`src/rtl/mem_stage_ctrl.sv`:
```
// MEM-stage controller: issues data-memory transactions over a req/ack bus,
// stalls the front of the pipe while a transaction is in flight, and feeds MEM/WB.
module mem_stage_ctrl #(
    parameter int DW       = 32,
    parameter int RW       = 5,
    parameter int WAIT_MAX = 15
) (
    input  logic          clk,
    input  logic          rst,
    input  logic          ex_valid,
    input  logic          ex_mem_read,
    input  logic          ex_mem_write,
    input  logic          ex_reg_write,
    input  logic [DW-1:0] ex_alu_result,
    input  logic [DW-1:0] ex_store_data,
    input  logic [RW-1:0] ex_rd,
    output logic          dmem_req,
    output logic          dmem_we,
    output logic [DW-1:0] dmem_addr,
    output logic [DW-1:0] dmem_wdata,
    input  logic [DW-1:0] dmem_rdata,
    input  logic          dmem_ack,
    output logic          stall,
    output logic          wb_en,
    output logic [DW-1:0] wb_rdata,
    output logic [DW-1:0] wb_alu,
    output logic [RW-1:0] wb_rd,
    output logic          mem_err
);

    localparam int CW = $clog2(WAIT_MAX + 1);

    typedef enum logic [0:0] {IDLE = 1'b0, ACCESS = 1'b1} state_t;

    state_t        state_r, state_s;
    logic [CW-1:0] cnt_r, cnt_s;
    logic [RW-1:0] rd_r, rd_s;
    logic          regw_r, regw_s;
    logic          load_r, load_s;
    logic          req_s, we_s, wb_en_s, mem_err_s;
    logic [DW-1:0] addr_s, wdata_s, wb_rdata_s, wb_alu_s;
    logic [RW-1:0] wb_rd_s;
    logic          memop_s, illegal_s;

    assign memop_s   = ex_mem_read | ex_mem_write;
    assign illegal_s = (ex_mem_read & ex_mem_write) | (memop_s & (ex_alu_result[1:0] != 2'b00));
    assign stall     = ((state_r == IDLE) & ex_valid & memop_s & ~illegal_s) | (state_r == ACCESS);

    // Next-state and next-register values for the FSM and all registered outputs
    always_comb begin
        state_s    = state_r;
        cnt_s      = cnt_r;
        rd_s       = rd_r;
        regw_s     = regw_r;
        load_s     = load_r;
        req_s      = dmem_req;
        we_s       = dmem_we;
        addr_s     = dmem_addr;
        wdata_s    = dmem_wdata;
        wb_en_s    = 1'b0;
        mem_err_s  = 1'b0;
        wb_rdata_s = wb_rdata;
        wb_alu_s   = wb_alu;
        wb_rd_s    = wb_rd;
        case (state_r)
            IDLE: begin
                if (ex_valid) begin
                    if (illegal_s) begin
                        wb_en_s    = 1'b1;
                        mem_err_s  = 1'b1;
                        wb_rd_s    = {RW{1'b0}};
                        wb_alu_s   = ex_alu_result;
                        wb_rdata_s = {DW{1'b0}};
                    end else if (memop_s) begin
                        state_s = ACCESS;
                        cnt_s   = {CW{1'b0}};
                        req_s   = 1'b1;
                        we_s    = ex_mem_write;
                        addr_s  = {ex_alu_result[DW-1:2], 2'b00};
                        wdata_s = ex_store_data;
                        rd_s    = ex_rd;
                        regw_s  = ex_reg_write;
                        load_s  = ex_mem_read;
                    end else begin
                        wb_en_s    = 1'b1;
                        wb_alu_s   = ex_alu_result;
                        wb_rdata_s = {DW{1'b0}};
                        wb_rd_s    = ex_reg_write ? ex_rd : {RW{1'b0}};
                    end
                end else begin
                    wb_en_s = 1'b0;
                end
            end
            ACCESS: begin
                if (dmem_ack) begin
                    // Ack has priority over a timeout landing in the same cycle
                    state_s    = IDLE;
                    req_s      = 1'b0;
                    wb_en_s    = 1'b1;
                    wb_alu_s   = dmem_addr;
                    wb_rdata_s = load_r ? dmem_rdata : {DW{1'b0}};
                    wb_rd_s    = (load_r && regw_r) ? rd_r : {RW{1'b0}};
                end else if (cnt_r == CW'(WAIT_MAX - 1)) begin
                    state_s    = IDLE;
                    req_s      = 1'b0;
                    wb_en_s    = 1'b1;
                    mem_err_s  = 1'b1;
                    wb_alu_s   = dmem_addr;
                    wb_rdata_s = {DW{1'b0}};
                    wb_rd_s    = {RW{1'b0}};
                end else begin
                    cnt_s = cnt_r + CW'(1);
                end
            end
            default: begin
                state_s = IDLE;
                req_s   = 1'b0;
            end
        endcase
    end

    // State and output registers with synchronous reset
    always_ff @(posedge clk) begin
        if (rst) begin
            state_r    <= IDLE;
            cnt_r      <= {CW{1'b0}};
            rd_r       <= {RW{1'b0}};
            regw_r     <= 1'b0;
            load_r     <= 1'b0;
            dmem_req   <= 1'b0;
            dmem_we    <= 1'b0;
            dmem_addr  <= {DW{1'b0}};
            dmem_wdata <= {DW{1'b0}};
            wb_en      <= 1'b0;
            mem_err    <= 1'b0;
            wb_rdata   <= {DW{1'b0}};
            wb_alu     <= {DW{1'b0}};
            wb_rd      <= {RW{1'b0}};
        end else begin
            state_r    <= state_s;
            cnt_r      <= cnt_s;
            rd_r       <= rd_s;
            regw_r     <= regw_s;
            load_r     <= load_s;
            dmem_req   <= req_s;
            dmem_we    <= we_s;
            dmem_addr  <= addr_s;
            dmem_wdata <= wdata_s;
            wb_en      <= wb_en_s;
            mem_err    <= mem_err_s;
            wb_rdata   <= wb_rdata_s;
            wb_alu     <= wb_alu_s;
            wb_rd      <= wb_rd_s;
        end
    end

endmodule

```
`config.mk`:
```
export PLATFORM = asap7
export DESIGN_NAME = mem_stage_ctrl
export DESIGN_NICKNAME = d
export VERILOG_FILES = /design/src/rtl/mem_stage_ctrl.sv
export SDC_FILE = /design/constraint.sdc
export NUM_CORES = 1
export LEC_CHECK = 0
export BUFFER_PORTS_ARGS = -buffer_cell BUFx2_ASAP7_75t_R
export CORE_ASPECT_RATIO = 0.9
export CORE_MARGIN = 1
export CORE_UTILIZATION = 38
export CORNER = TC
export DETAILED_ROUTE_END_ITERATION = 7
export GPL_TIMING_DRIVEN = 0
export PLACE_DENSITY_LB_ADDON = 0.3
export SYNTH_ARGS = -nofsm -noshare
export SYNTH_HDL_FRONTEND = slang
export SYNTH_SLANG_ARGS = --single-unit
```
`constraint.sdc`:
```
# times in ps, capacitances in fF
create_clock -name clk -period 380 [get_ports clk]
set_input_delay 57 -clock clk [delete_from_list [all_inputs] [get_ports clk]]
set_output_delay 57 -clock clk [all_outputs]
set_load 10 [all_outputs]
```
`asap7_excerpts/config.mk`:
```
# Excerpt of asap7/config.mk
# The design's config.mk overrides what is set with ?=.
export DONT_USE_CELLS          = *x1p*_ASAP7* *xp*_ASAP7*
export DONT_USE_CELLS          += SDF* ICG*
export IO_PLACER_H             ?= M4
export IO_PLACER_V             ?= M5
export PLACE_DENSITY ?= 0.60
export MIN_ROUTING_LAYER       ?= M2
export MIN_CLK_ROUTING_LAYER   ?= M4
export MAX_ROUTING_LAYER       ?= M7
```
`asap7_excerpts/tech.lef`:
```
# Excerpt of asap7/lef/asap7_tech_1x_201209.lef
LAYER M2
  TYPE ROUTING ;
  DIRECTION HORIZONTAL ;
  WIDTH 0.018 ;
  PITCH 0.045 0.036 ;
END M2
LAYER M3
  TYPE ROUTING ;
  DIRECTION VERTICAL ;
  PITCH 0.036 ;
  WIDTH 0.018 ;
END M3
LAYER M4
  TYPE ROUTING ;
  DIRECTION HORIZONTAL ;
  PITCH 0.048 ;
  WIDTH 0.024 ;
END M4
LAYER M5
  TYPE ROUTING ;
  DIRECTION VERTICAL ;
  PITCH 0.048 ;
  WIDTH 0.024 ;
END M5
LAYER M6
  TYPE ROUTING ;
  DIRECTION HORIZONTAL ;
  PITCH 0.064 ;
  WIDTH 0.032 ;
END M6
LAYER M7
  TYPE ROUTING ;
  DIRECTION VERTICAL ;
  PITCH 0.064 ;
  WIDTH 0.032 ;
  TYPE ROUTING ;
  DIRECTION VERTICAL ;
END M7
# Excerpt of asap7/lef/asap7sc7p5t_28_R_1x_220121a.lef
SITE asap7sc7p5t
  CLASS CORE ;
  SIZE 0.054 BY 0.270 ;
END asap7sc7p5t
```
`asap7_excerpts/setRC.tcl`:
```
# Excerpt of asap7/setRC.tcl
# Resistance in kohm and capacitance in fF, per um of wire. Final timing uses extracted values instead.
set_layer_rc -layer M2 -resistance 4.62311E-02 -capacitance 1.84542E-01
set_layer_rc -layer M3 -resistance 3.63251E-02 -capacitance 1.53955E-01
set_layer_rc -layer M4 -resistance 2.03083E-02 -capacitance 1.89434E-01
set_layer_rc -layer M5 -resistance 1.93005E-02 -capacitance 1.71593E-01
set_layer_rc -layer M6 -resistance 1.18619E-02 -capacitance 1.76146E-01
set_layer_rc -layer M7 -resistance 1.25311E-02 -capacitance 1.47030E-01
set_wire_rc -signal -resistance 3.23151E-02 -capacitance 1.73323E-01
set_wire_rc -clock -resistance 5.13971E-02 -capacitance 1.44549E-01
```
`asap7_excerpts/cells.lib`:
```
/* Parts of the Liberty data used for synthesis and timing (excerpt, values as in the source). It
   holds, for a selection of cell families, the type with the most total area after synthesis of the
   first run. It also covers part of the worst setup path after synthesis of the first run. Some of
   that path's arcs have their delay table, with only the index points near the path's slews and
   loads. The other tables are samples, cut to their first index points. Units and nominal
   conditions, the same in each file, are given once. Other cells, attributes and tables are
   omitted. */
/* asap7/lib/NLDM/asap7sc7p5t_AO_RVT_TT_nldm_211120.lib.gz */
library (asap7sc7p5t_AO_RVT_TT_nldm_211120) {
  delay_model : table_lookup;
  capacitive_load_unit (1,ff);
  leakage_power_unit : "1pW";
  time_unit : "1ps";
  voltage_unit : "1V";
  input_threshold_pct_fall : 50;
  input_threshold_pct_rise : 50;
  nom_temperature : 25;
  nom_voltage : 0.7;
  output_threshold_pct_fall : 50;
  output_threshold_pct_rise : 50;
  slew_lower_threshold_pct_fall : 10;
  slew_lower_threshold_pct_rise : 10;
  slew_upper_threshold_pct_fall : 90;
  slew_upper_threshold_pct_rise : 90;
  operating_conditions (PVT_0P7V_25C) {
    process : 1;
    temperature : 25;
    voltage : 0.7;
  }
  cell (AO22x1_ASAP7_75t_R) {
    area : 0.13122;
    leakage_power () {
      value : 109.675;
    }
    pin (Y) {
      direction : output;
      function : "(A1 * A2) + (B1 * B2)";
    }
    pin (A1) {
      direction : input;
      capacitance : 0.373286;
    }
    pin (A2) {
      direction : input;
      capacitance : 0.408576;
    }
    pin (B1) {
      direction : input;
      capacitance : 0.396932;
    }
    pin (B2) {
      direction : input;
      capacitance : 0.423442;
    }
  }
}
/* asap7/lib/NLDM/asap7sc7p5t_INVBUF_RVT_TT_nldm_220122.lib.gz */
library (asap7sc7p5t_INVBUF_RVT_TT_nldm_211120) {
  lu_table_template (delay_template_7x7_x1) {
    variable_1 : input_net_transition;
    variable_2 : total_output_net_capacitance;
  }
  cell (BUFx12f_ASAP7_75t_R) {
    area : 0.26244;
    pin (Y) {
      direction : output;
      function : "A";
      timing () {
        related_pin : "A";
        timing_sense : positive_unate;
        timing_type : combinational;
        cell_fall (delay_template_7x7_x1) {
          index_1 ("20, 40");
          index_2 ("11.52, 23.04");
          values ( \
            "23.9807, 27.9103", \
            "30.0249, 34.0631" \
          );
        }
      }
    }
    pin (A) {
      direction : input;
      capacitance : 2.34288;
    }
  }
  cell (BUFx6f_ASAP7_75t_R) {
    area : 0.1458;
    pin (Y) {
      direction : output;
      function : "A";
      timing () {
        related_pin : "A";
        timing_sense : positive_unate;
        timing_type : combinational;
        cell_fall (delay_template_7x7_x1) {
          index_1 ("5, 10, 20, 40");
          index_2 ("5.76, 11.52, 23.04");
          values ( \
            "18.1043, 21.8641, 28.5753", \
            "19.9362, 23.7036, 30.4251", \
            "23.4789, 27.2467, 33.9522", \
            "29.6023, 33.501, 40.2615" \
          );
        }
      }
    }
    pin (A) {
      direction : input;
      capacitance : 1.20287;
    }
  }
  cell (INVx1_ASAP7_75t_R) {
    area : 0.04374;
    leakage_power () {
      value : 51.1588;
    }
    pin (Y) {
      direction : output;
      function : "!A";
    }
    pin (A) {
      direction : input;
      capacitance : 0.619928;
    }
  }
}
/* asap7/lib/NLDM/asap7sc7p5t_OA_RVT_TT_nldm_211120.lib.gz */
library (asap7sc7p5t_OA_RVT_TT_nldm_211120) {
  cell (OA211x2_ASAP7_75t_R) {
    area : 0.11664;
    leakage_power () {
      value : 158.446;
    }
    pin (Y) {
      direction : output;
      function : "(A1 * B * C) + (A2 * B * C)";
    }
    pin (A1) {
      direction : input;
      capacitance : 0.488092;
    }
    pin (A2) {
      direction : input;
      capacitance : 0.516908;
    }
    pin (B) {
      direction : input;
      capacitance : 0.393812;
    }
    pin (C) {
      direction : input;
      capacitance : 0.404454;
    }
  }
}
/* asap7/lib/NLDM/asap7sc7p5t_SEQ_RVT_TT_nldm_220123.lib */
library (asap7sc7p5t_SEQ_RVT_TT_nldm_220123) {
  power_lut_template (passive_power_template_7x1) {
    variable_1 : input_transition_time;
  }
  cell (DFFHQNx1_ASAP7_75t_R) {
    area : 0.2916;
    leakage_power () {
      value : 229.737;
    }
    pin (QN) {
      direction : output;
      function : "IQN";
    }
    pin (CLK) {
      direction : input;
      capacitance : 0.474736;
      internal_power () {
        when : "(!D * !QN)";
        fall_power (passive_power_template_7x1) {
          index_1 ("5, 10, 20");
          values ( \
            "0.573837, 0.570405, 0.564506" \
          );
        }
      }
    }
    pin (D) {
      direction : input;
      capacitance : 0.558822;
    }
    ff (IQN,IQNN) {
      clocked_on : "CLK";
      next_state : "!D";
    }
  }
}
/* asap7/lib/NLDM/asap7sc7p5t_SIMPLE_RVT_TT_nldm_211120.lib.gz */
library (asap7sc7p5t_SIMPLE_RVT_TT_nldm_211120) {
  lu_table_template (delay_template_7x7_x1) {
    variable_1 : input_net_transition;
    variable_2 : total_output_net_capacitance;
  }
  cell (NAND2x1_ASAP7_75t_R) {
    area : 0.08748;
    pin (Y) {
      direction : output;
      function : "(!A) + (!B)";
      timing () {
        related_pin : "B";
        timing_sense : negative_unate;
        timing_type : combinational;
        cell_rise (delay_template_7x7_x1) {
          index_1 ("10, 20");
          index_2 ("5.76, 11.52");
          values ( \
            "30.5922, 53.3917", \
            "34.1504, 57.0868" \
          );
        }
      }
    }
    pin (A) {
      direction : input;
      capacitance : 0.990183;
    }
    pin (B) {
      direction : input;
      capacitance : 0.990331;
    }
  }
  cell (OR2x2_ASAP7_75t_R) {
    area : 0.08748;
    pin (Y) {
      direction : output;
      function : "(A) + (B)";
      timing () {
        related_pin : "A";
        timing_sense : positive_unate;
        timing_type : combinational;
        cell_fall (delay_template_7x7_x1) {
          index_1 ("5, 10, 20");
          index_2 ("1.44, 2.88");
          values ( \
            "23.2918, 26.7255", \
            "24.6665, 28.09", \
            "27.2694, 30.695" \
          );
        }
      }
    }
    pin (A) {
      direction : input;
      capacitance : 0.506717;
    }
    pin (B) {
      direction : input;
      capacitance : 0.520764;
    }
  }
  cell (OR4x2_ASAP7_75t_R) {
    area : 0.11664;
    pin (Y) {
      direction : output;
      function : "(A) + (B) + (C) + (D)";
      timing () {
        related_pin : "D";
        timing_sense : positive_unate;
        timing_type : combinational;
        cell_fall (delay_template_7x7_x1) {
          index_1 ("10, 20");
          index_2 ("1.44, 2.88, 5.76");
          values ( \
            "46.4845, 51.2015, 58.6112", \
            "48.3462, 53.0483, 60.4721" \
          );
        }
      }
    }
    pin (A) {
      direction : input;
      capacitance : 0.594252;
    }
    pin (B) {
      direction : input;
      capacitance : 0.551577;
    }
    pin (C) {
      direction : input;
      capacitance : 0.548324;
    }
    pin (D) {
      direction : input;
      capacitance : 0.565738;
    }
  }
}
```
Cells and area after synthesis of the first run, for the excerpt's cell types
{ "synth_cell_usage": {"columns": ["lib_cell", "n", "total_area_um2"], "rows": [
  ["DFFHQNx1", 147, 42.865],
  ["OA211x2", 72, 8.398],
  ["AO22x1", 57, 7.480],
  ["INVx1", 150, 6.561],
  ["NAND2x1", 74, 6.474],
  ["BUFx12f", 7, 1.837],
  ["BUFx6f", 4, 0.583],
  ["OR2x2", 6, 0.525],
  ["OR4x2", 1, 0.117],
  ["types not in the excerpt (24)", 151, 14.799],
  ["total", 669, 89.638]
]} }

Worst setup path after synthesis of the first run, arc by arc
OpenSTA, ideal clock, no wires.
{ "synth_launch": {"path_kind": "in2out", "input_arrival_ps": 57.0} }
{ "synth_arcs": {"columns": ["lib_cell", "pins", "edge_in_out", "in_slew_ps", "fanout", "load_fF", "arc_delay_ps", "t_out_ps"], "rows": [
  ["OR2x2", "A to Y", "fall to fall", 0.0, 2, 1.52, 22.1, 79.1],
  ["OR4x2", "D to Y", "fall to fall", 11.5, 3, 4.17, 54.8, 133.9],
  ["BUFx12f", "A to Y", "fall to fall", 27.1, 10, 17.05, 28.0, 161.9],
  ["BUFx6f", "A to Y", "fall to fall", 16.1, 10, 6.93, 22.9, 184.8],
  ["NAND2x1", "B to Y", "fall to rise", 12.6, 1, 10.00, 48.3, 233.1]
]} }
{ "synth_path_end": {"arrival_time_ps": 233.1, "required_time_ps": 323.0, "slack_ps": 89.9} }

==> flow_metrics.env, run 1 <==
export IMPL_antennaDiodeCount=0
export IMPL_synth_distinct_cells=33
export IMPL_start_kind="flop"
export IMPL_yosys_warnings=1
export IMPL_maxCapViolations=0
export IMPL_drt_pass1_iter_count=4
export IMPL_grt_pass1_wl_mm=3.37
export IMPL_first_global_vias=6583
export IMPL_holdWs_ps=3.80
export IMPL_syn_instance_count=669
export IMPL_n_fill_cell=1156
export IMPL_cts_tree="built"
export IMPL_stdcell_area_um2=119
export IMPL_synth_compound_area_share_pct=25.7
export IMPL_num_rows=53
export IMPL_endpoint="stall"
export IMPL_vias=6820
export IMPL_synth_simple_area_share_pct=12.7
export IMPL_worst_pin_slew_ps=77.5
export IMPL_clock_path_buffers=2
export IMPL_dp_hpwl_mm=1.66
export IMPL_netSwitchingPower_w=0.000316
export IMPL_synth_common_cells="INVx1 (150), DFFHQNx1 (147), NAND2x1 (74)"
export IMPL_synthXorXnorAreaFrac_pct=0.195
export IMPL_gr_total_overflow=0
export IMPL_placed_area_um2=110
export IMPL_fin_crit_ps=366
export IMPL_min_period_over_period_pct=96.4
export IMPL_detail_route_vias_per_cell=6.26
export IMPL_die_h_um=16.6
export IMPL_ant_nets=0
export IMPL_fin_cells=1090
export IMPL_cts_clk_slew_worst_paths_ps=16
export IMPL_min_path_type="input port to flop"
export IMPL_core_um2=231
export IMPL_syn_area_per_cell_um2=0.134
export IMPL_synth_fa_ha_area_share_pct=0
export IMPL_drcViolationCount=0
export IMPL_start_util_pct=38.8
export IMPL_route_m4_wl_um=210
export IMPL_fp_dieArea_um2=301
export IMPL_ys_async_sr_fraction_pct=0
export IMPL_place_inst=1018
export IMPL_seq_area_frac_synth_pct=47.8
export IMPL_synth_area_um2=89.6
export IMPL_status="completed"
export IMPL_wl_m3_mm=1.00
export IMPL_port_buffers=242
export IMPL_ff2ff_path_depth=6
export IMPL_post_drt_wl_per_cell_um=2.02
export IMPL_end_kind="primary output"
export IMPL_top_layer="M5"
export IMPL_power_internal_w=0.000832
export IMPL_detailedRoute_firstIterationViolations=136
export IMPL_critPathMaxFanout=10
export IMPL_critPathRequiredTime_ps=323
export IMPL_clkPwrFrac_pct=40.1
export IMPL_cts_htree_levels=4
export IMPL_cts_sinks=147
export IMPL_yosys_area_top_type_share_pct=47.8
export IMPL_ir_worst_vdd_mv=5.72
export IMPL_reg2reg_from="state_r$_SDFF_PP0_"
export IMPL_yosysTopAreaCell="DFFHQNx1"
export IMPL_clk_latency_ps=84
export IMPL_ys_seq_elements=147
export IMPL_setup_viol=0
export IMPL_multi_input_area_um2=34.6
export IMPL_skew_ps=5.04
export IMPL_track_usage_pct=8.80
export IMPL_totalWireLength_mm=2.21
export IMPL_synth_comb_area_leader="compound AO/OA/AOI/OAI gates"
export IMPL_root_buffer="BUFx4"
export IMPL_netlist_top_cells_area="DFFHQNx1 (48%), OA211x2 (9.4%), AO22x1 (8.3%), INVx1 (7.3%), NAND2x1 (7.2%)"
export IMPL_rsz0062_at_grt="no"
export IMPL_grt_max_degree=17
export IMPL_regArea_um2=42.9
export IMPL_utilization_pct=51.7
export IMPL_cts_inserted_buffers=17
export IMPL_area_growth_pct=33.1
export IMPL_r2r_setup_slack_ps=104
export IMPL_gp_congestion=0.560
export IMPL_slew_violations=0
export IMPL_p_seq_share_pct=43.0
export IMPL_synth_most_common_cell="INVx1"
export IMPL_crit_type="flop to primary output"
export IMPL_num_nets_final=1080
export IMPL_cp_startpoint="state_r$_SDFF_PP0_"
export IMPL_clock_fmax_ghz=2.73
export IMPL_combPwrFrac_pct=16.9
export IMPL_synth_flop_cell="DFFHQNx1"
export IMPL_p_sw_share_pct=27.5
export IMPL_io_pins=246
export IMPL_p_leak_nw=116
export IMPL_r2r_end="wb_alu[28]$_SDFFE_PP0P_"
export IMPL_crit_arrival_ps=309
export IMPL_finalHoldViolCount=0
export IMPL_final_setup_tns_ps=0
export IMPL_relSlewSlack_pct=75.8
export IMPL_p_per_area_nw_per_um2=9630
export IMPL_drive_above_1_share_pct=50.1
export IMPL_die_w_um=18.2
export IMPL_wl_m2_um=844
## placed cells by master, fill, tap and decap left out, types with 2 or more instances in the layout
cell type       n
BUFx2         313
INVx1         150
DFFHQNx1      147
NAND2x1        74
OA211x2        72
AO22x1         57
AND2x2         34
AO21x1         33
BUFx10         20
AO22x2         10
BUFx12f         7
OR2x2           6
OAI22x1         6
BUFx4f          6
BUFx3           5
BUFx6f          4
AO32x1          3
OR4x1           3
AND3x1          3
INVx3           3
OA31x2          2
OAI21x1         2
NOR2x1          2
AND4x1          2
OR3x1           2
AOI21x1         2
TIELOx1         2
CKINVDCx5p33    2
## power by group through the flow
| stage | Combinational [W] | Sequential, W | Clock, W |
|---|---|---|---|
| after floorplan | 0.000138 | 0.000508 | 0 |
| after global placement | 0.000187 | 0.000509 | 0 |
| after detailed placement | 0.000188 | 0.000509 | 0 |
| after CTS | 0.000195 | 0.000494 | 0.000466 |
| after global routing | 0.000202 | 0.000494 | 0.000479 |
| final | 0.000194 | 0.000494 | 0.000461 |
## routing by layer
layer / up-vias / track usage, %
M1: 2784 / -
M2: 3453 / 18.5
M3: 402 / 16.7
M4: 181 / 4.21
M5: 0 / 3.95
M6: 0 / 0
M7: - / 0
## critical path: stages (launching register included)
cell	delay (ps)
DFFHQNx1	59
INVx1	14
OR4x2	51
BUFx12f	28
BUFx6f	26
NAND2x1	14
BUFx4f	29
## worst min-delay path by stage
stage | start | to | slack (ps) | cells past startpoint
floorplan | dmem_rdata[0] | wb_rdata[0]$_SDFFE_PP0P_ | 64 | 1
global placement | wb_alu[1]$_SDFFE_PP0P_ | wb_alu[1]$_SDFFE_PP0P_ | 63 | 2
detailed placement | wb_alu[1]$_SDFFE_PP0P_ | wb_alu[1]$_SDFFE_PP0P_ | 64 | 2
CTS | ex_store_data[15] | dmem_wdata[15]$_SDFFE_PP0P_ | 2 | 2
global route | ex_store_data[15] | dmem_wdata[15]$_SDFFE_PP0P_ | 0.03 | 2
finish | ex_store_data[5] | dmem_wdata[5]$_SDFFE_PP0P_ | 4 | 2
## layout make-up
class / count / area share [%]
plain buffers: 50 / 4.61
repair buffers: 283 / 17.3
multi-input cells: 320 / 29.0
clock inverters: 7 / 0.904
clock buffers: 24 / 4.03
well taps: 106 / 2.59
flip-flops and latches: 147 / 35.9
tie cells: 2 / 0.0733
inverters: 151 / 5.55
## kinds of logic (layout without fill, tap and decap cells)
group / Yosys count / count (layout)
flops: 147 / 147
xor+xnor: 1 / 1
simple gates: 128 / 128
buf+inv: 201 / 515
compound gates: 191 / 191
other cells: 1 / 2
## flip-flops by register name, indices dropped and copies added (netlist names)
signal      cells
cnt_r           4
dmem_addr      30
dmem_req        1
dmem_wdata     32
dmem_we         1
load_r          1
mem_err         1
rd_r            5
regw_r          1
state_r         1
wb_alu         32
wb_en           1
wb_rd           5
wb_rdata       32
## stage by stage
stage	setup slack (ps)	power, W
global route	1.35	0.00117
global placement	48.6	0.000696
detailed placement	48.3	0.000696
floorplan	89.9	0.000646
CTS	11.2	0.00115
finish	13.6	0.00115
## repair_timing
action	4_1_cts	5_1_grt
gates cloned	0	0
setup buffers	1	0
hold endpoints to repair	36	5
gates resized for setup	1	1
hold buffers	35	5
setup endpoints to repair	1	1
Power figures use the tool's default switching activity.
==> inputs of run 2 (changes only) <==
--- a/config.mk
+++ b/config.mk
@@ -11,8 +11,8 @@
 export CORE_UTILIZATION = 38
 export CORNER = TC
 export DETAILED_ROUTE_END_ITERATION = 7
-export GPL_TIMING_DRIVEN = 0
 export PLACE_DENSITY_LB_ADDON = 0.3
+export SKIP_CTS_REPAIR_TIMING = 1
 export SYNTH_ARGS = -nofsm -noshare
 export SYNTH_HDL_FRONTEND = slang
 export SYNTH_SLANG_ARGS = --single-unit
==> run 2 against run 1 <==
Against the previous run:
- die area unchanged
- via count decreased by 0.78%
- sequential power barely moved
- critical path depth is 2 lower
- clock skew fell by 0.12 ps
- core utilization decreased by 1.4 points
- critical path type unchanged
- cell count down 1.7%
- highest routed layer unchanged
- critical endpoint unchanged
- largest cell class unchanged
- clock-buffer cell count unchanged
==> flow_metrics.env, run 2 (synthesis gave the netlist of run 1 again) <==
export IMPL_status="completed"
export IMPL_core_um2=231
export IMPL_first_global_vias=5974
export IMPL_r2r_end="wb_rdata[24]$_SDFFE_PP0P_"
export IMPL_n_fill_cell=1168
export IMPL_start_util_pct=38.8
export IMPL_slew_violations=0
export IMPL_cts_inserted_buffers=17
export IMPL_cts_clk_slew_worst_paths_ps=16
export IMPL_cp_slowest_cell="DFFHQNx1"
export IMPL_gp_congestion=0.550
export IMPL_rsz0062_at_grt="no"
export IMPL_ant_nets=0
export IMPL_ir_worst_vdd_mv=3.72
export IMPL_num_nets_final=1061
export IMPL_clk_latency_ps=84
export IMPL_grt_pass1_wl_mm=3.10
export IMPL_dp_hpwl_mm=1.43
export IMPL_gr_total_overflow=0
export IMPL_p_per_area_nw_per_um2=9790
export IMPL_skew_ps=4.92
export IMPL_io_pins=246
export IMPL_path_delay_family="simple AND/OR/NAND/NOR gates"
export IMPL_r2r_setup_slack_ps=85
export IMPL_critPathMaxFanout=5
export IMPL_root_buffer="BUFx4"
export IMPL_largest_registers="dmem_wdata: 32 flops, wb_alu: 32 flops, wb_rdata: 32 flops"
export IMPL_die_h_um=16.6
export IMPL_end_kind="primary output"
export IMPL_start_kind="flop"
export IMPL_setup_viol=0
export IMPL_final_cell_mix="BUFx2 (308), INVx1 (149), DFFHQNx1 (147), NAND2x1 (74), OA211x2 (72)"
export IMPL_finalHoldViolCount=0
export IMPL_track_usage_pct=8.03
export IMPL_drive_above_1_share_pct=49.3
export IMPL_critPathBufInv=2
export IMPL_clock_path_buffers=2
export IMPL_drcViolationCount=0
export IMPL_clock_fmax_ghz=2.96
export IMPL_antennaDiodeCount=0
export IMPL_vias=6767
export IMPL_holdWs_ps=4.39
export IMPL_detailedRoute_firstIterationViolations=121
export IMPL_reg2reg_from="state_r$_SDFF_PP0_"
export IMPL_cts_htree_levels=4
export IMPL_ff2ff_path_depth=4
export IMPL_maxCapViolations=0
export IMPL_port_buffers=243
export IMPL_hold_path_depth=2
export IMPL_area_growth_pct=29.5
export IMPL_crit_arrival_ps=281
export IMPL_crit_type="flop to primary output"
export IMPL_whs_endpoint="dmem_wdata[23]$_SDFFE_PP0P_"
export IMPL_final_setup_tns_ps=0
export IMPL_detail_route_vias_per_cell=6.31
export IMPL_final_common_cell="BUFx2"
export IMPL_drt_pass1_iter_count=3
export IMPL_min_period_over_period_pct=89.0
export IMPL_place_inst=979
export IMPL_critical_path_max_stage_delay_ps=67
export IMPL_min_from="ex_store_data[23]"
export IMPL_fin_crit_ps=338
export IMPL_relSlewSlack_pct=57.9
export IMPL_worst_pin_slew_ps=135
export IMPL_utilization_pct=50.2
export IMPL_min_path_type="input port to flop"
export IMPL_post_drt_wl_per_cell_um=1.91
export IMPL_fp_dieArea_um2=301
export IMPL_totalWireLength_mm=2.05
export IMPL_p_leak_nw=108
export IMPL_critical_path_cell_chain="INVx1 -> OR4x2 -> NAND2x1 -> BUFx2"
export IMPL_fin_cells=1072
export IMPL_cts_tree="built"
export IMPL_grt_max_degree=80
export IMPL_die_w_um=18.2
export IMPL_num_rows=53
export IMPL_cts_sinks=147
export IMPL_critPathRequiredTime_ps=323
==> run 2: layout make-up <==
cell class | count | area [µm²] | share of cell area [%]
Clock buffer | 24 | 4.65 | 4.01
Clock inverter | 8 | 0.773 | 0.666
Inverter | 151 | 6.63 | 5.72
Multi-Input combinational cell | 320 | 34.6 | 29.8
Sequential cell | 147 | 42.9 | 36.9
Tap cell | 106 | 3.09 | 2.66
Tie cell | 2 | 0.0875 | 0.0754
Timing Repair Buffer | 314 | 23.3 | 20.1
==> run 2: through the flow <==
step                setup WS (ps)  cell area, µm²  power, W
CTS                          36.8             112   0.00113
detailed placement           69.9             106  0.000687
global route                 27.2             116   0.00116
global placement             75.1             106  0.000687
finish                       41.8             116   0.00114
floorplan                    89.9            89.7  0.000646
==> run 2: worst max path at each step <==
| stage | start | end | slack [ps] | cells past startpoint |
|---|---|---|---|---|
| CTS | state_r$_SDFF_PP0_ | stall | 37 | 4 |
| global route | state_r$_SDFF_PP0_ | stall | 27 | 4 |
| global placement | ex_mem_read | cnt_r[1]$_SDFFE_PP0P_ | 75 | 6 |
| finish | state_r$_SDFF_PP0_ | stall | 42 | 4 |
| floorplan | ex_alu_result[1] | stall | 90 | 5 |
| detailed placement | ex_mem_read | cnt_r[2]$_SDFFE_PP0P_ | 70 | 6 |
==> run 2: routing by layer <==
| metal | GRT usage [%] | wire, µm |
|---|---|---|
| M7 | 0 | 0 |
| M6 | 0 | 0 |
| M2 | 17.3 | 778 |
| M5 | 4.47 | 158 |
| M4 | 4.26 | 213 |
| M3 | 14.0 | 902 |
==> run 2: power by group <==
part	switching (W)	internal, W
clock network	0.000191	0.000263
logic	0.000116	0.0000730
registers	0.00000902	0.000485
total	0.000316	0.000821
==> inputs of run 3 (changes only) <==
==> constraint.sdc (replaced) <==
# times in ps, capacitances in fF
create_clock -name clk -period 280 [get_ports clk]
set_input_delay 42 -clock clk [delete_from_list [all_inputs] [get_ports clk]]
set_output_delay 42 -clock clk [all_outputs]
set_load 10 [all_outputs]
==> run 3 against run 2 <==
Against the previous run:
- the run now ends with setup timing unresolved
- register-to-register slack got worse by 80 ps
- setup slack got worse by 58 ps
- global-route usage rose by 0.083 points
- non-clock buffer count rose by 95
- clock skew rose by 0.25 ps
- clock-buffer cell count did not move
- flip-flop and latch count did not move
- wire length rose by 6.6%
==> flow_metrics.env, run 3 (synthesis gave the netlist of run 1 again) <==
export IMPL_status="finished, violations left"
export IMPL_violations="setup timing"
export IMPL_drt_pass1_iter_count=4
export IMPL_port_buffers=243
export IMPL_regArea_um2=42.9
export IMPL_totalWireLength_mm=2.19
export IMPL_critical_path_cell_chain="INVx2 -> OR4x2 -> NAND2x1 -> BUFx6f"
export IMPL_cts_tree="built"
export IMPL_io_pins=246
export IMPL_maxCapViolations=0
export IMPL_gr_total_overflow=0
export IMPL_die_w_um=18.2
export IMPL_fin_ws_ps=-15.8
export IMPL_finalHoldViolCount=0
export IMPL_cp_startpoint="state_r$_SDFF_PP0_"
export IMPL_ff2ff_path_depth=7
export IMPL_pre_cts_ws_ps=9.37
export IMPL_critPathBufInv=2
export IMPL_clock_path_buffers=2
export IMPL_rsz0062_at_grt="yes"
export IMPL_core_um2=231
export IMPL_r2r_end="dmem_addr[18]$_SDFFE_PP0P_"
export IMPL_cts_clk_slew_worst_paths_ps=17
export IMPL_post_drt_wl_per_cell_um=1.88
export IMPL_whs_endpoint="dmem_wdata[12]$_SDFFE_PP0P_"
export IMPL_dp_hpwl_mm=1.51
export IMPL_path_delay_family="simple AND/OR/NAND/NOR gates"
export IMPL_fin_crit_ps=296
export IMPL_num_nets_final=1156
export IMPL_skew_ps=5.17
export IMPL_cts_sinks=147
export IMPL_area_growth_pct=38.1
export IMPL_hold_path_depth=3
export IMPL_vias=7291
export IMPL_drive_above_1_share_pct=53.9
export IMPL_relSlewSlack_pct=70.2
export IMPL_track_usage_pct=8.11
export IMPL_setup_viol=1
export IMPL_placed_area_um2=108
export IMPL_clock_fmax_ghz=3.38
export IMPL_start_util_pct=38.8
export IMPL_clk_latency_ps=83
export IMPL_fp_dieArea_um2=301
export IMPL_first_global_vias=6203
export IMPL_die_h_um=16.6
export IMPL_final_setup_tns_ps=-15.8
export IMPL_ir_worst_vdd_mv=5.11
export IMPL_critical_path_max_stage_delay_ps=58
export IMPL_slew_violations=0
export IMPL_critPathRequiredTime_ps=238
export IMPL_fin_cells=1164
export IMPL_n_fill_cell=1158
export IMPL_cts_inserted_buffers=17
export IMPL_antennaDiodeCount=0
export IMPL_gp_congestion=0.560
export IMPL_root_buffer="BUFx4"
export IMPL_place_inst=993
export IMPL_critPathMaxFanout=4
export IMPL_detail_route_vias_per_cell=6.26
export IMPL_largest_registers="dmem_wdata: 32 flops, wb_alu: 32 flops, wb_rdata: 32 flops"
export IMPL_grt_max_degree=64
export IMPL_min_path_type="input port to flop"
export IMPL_end_kind="primary output"
export IMPL_grt_pass1_wl_mm=3.11
export IMPL_cts_htree_levels=4
export IMPL_drcViolationCount=0
export IMPL_p_per_area_nw_per_um2=12500
export IMPL_stdcell_area_um2=124
export IMPL_num_rows=53
export IMPL_final_cell_mix="BUFx2 (379), INVx1 (148), DFFHQNx1 (147), NAND2x1 (73), OA211x2 (72)"
export IMPL_ant_nets=0
export IMPL_cp_slowest_cell="DFFHQNx1"
export IMPL_min_from="ex_store_data[12]"
export IMPL_multi_input_area_um2=34.7
export IMPL_worst_pin_slew_ps=95.3
export IMPL_final_common_cell="BUFx2"
export IMPL_start_kind="flop"
export IMPL_min_period_over_period_pct=106
export IMPL_r2r_setup_slack_ps=5
export IMPL_crit_arrival_ps=254
export IMPL_reg2reg_from="state_r$_SDFF_PP0_"
export IMPL_p_leak_nw=118
export IMPL_crit_type="flop to primary output"
export IMPL_detailedRoute_firstIterationViolations=102
-- run 3: cell type report --
class | count | area share (%)
Timing Repair Buffer | 409 | 25.3
Tap cell | 106 | 2.50
Clock inverter | 5 | 0.377
Tie cell | 2 | 0.0707
Sequential cell | 147 | 34.6
Multi-Input combinational cell | 320 | 28.0
Clock buffer | 24 | 3.74
Inverter | 151 | 5.37
-- run 3: through the flow --
step / hold slack (ps) / util, % / total power, W
after floorplan: 49.1 / - / 0.000876
after global placement: 62.7 / 46.6 / 0.000938
after detailed placement: 63.6 / 46.6 / 0.000939
after CTS: -24.7 / 48.8 / 0.00152
after global routing: 0.326 / 53.6 / 0.00158
final: 6.13 / 53.6 / 0.00155
-- run 3: worst max-delay path by stage --
stage | endpoint | slack (ps) | cells past startpoint
finish | stall | -16 | 4
global route | stall | -27 | 4
CTS | stall | -52 | 4
detailed placement | dmem_wdata[15]$_SDFFE_PP0P_ | 9 | 6
global placement | dmem_addr[3]$_SDFFE_PP0P_ | 8 | 6
floorplan | stall | 17 | 5
-- run 3: worst reg2reg max path, delay by kind of cell (launching register included) --
kind / cells / stage delay (ps)
buf+inv: 4 / 97
simple gates: 2 / 78
flops: 1 / 58
compound gates: 1 / 28
-- run 3: metal layers --
metal	global-route usage (%)	vias to the layer above	wire length [µm]
M1	-	2937	-
M2	17.4	3711	820
M3	14.4	462	1000
M4	4.49	181	211
M5	4.14	0	152
M6	0	0	0
M7	0	-	0
-- run 3: power by group --
group | internal [W] | total [W] | switching, W | leakage (nW)
Clock | 0.000347 | 0.000590 | 0.000243 | 7.40
Sequential | 0.000658 | 0.000671 | 0.0000122 | 32.5
Combinational | 0.000119 | 0.000284 | 0.000165 | 77.8
Total | 0.00112 | 0.00155 | 0.000420 | 118
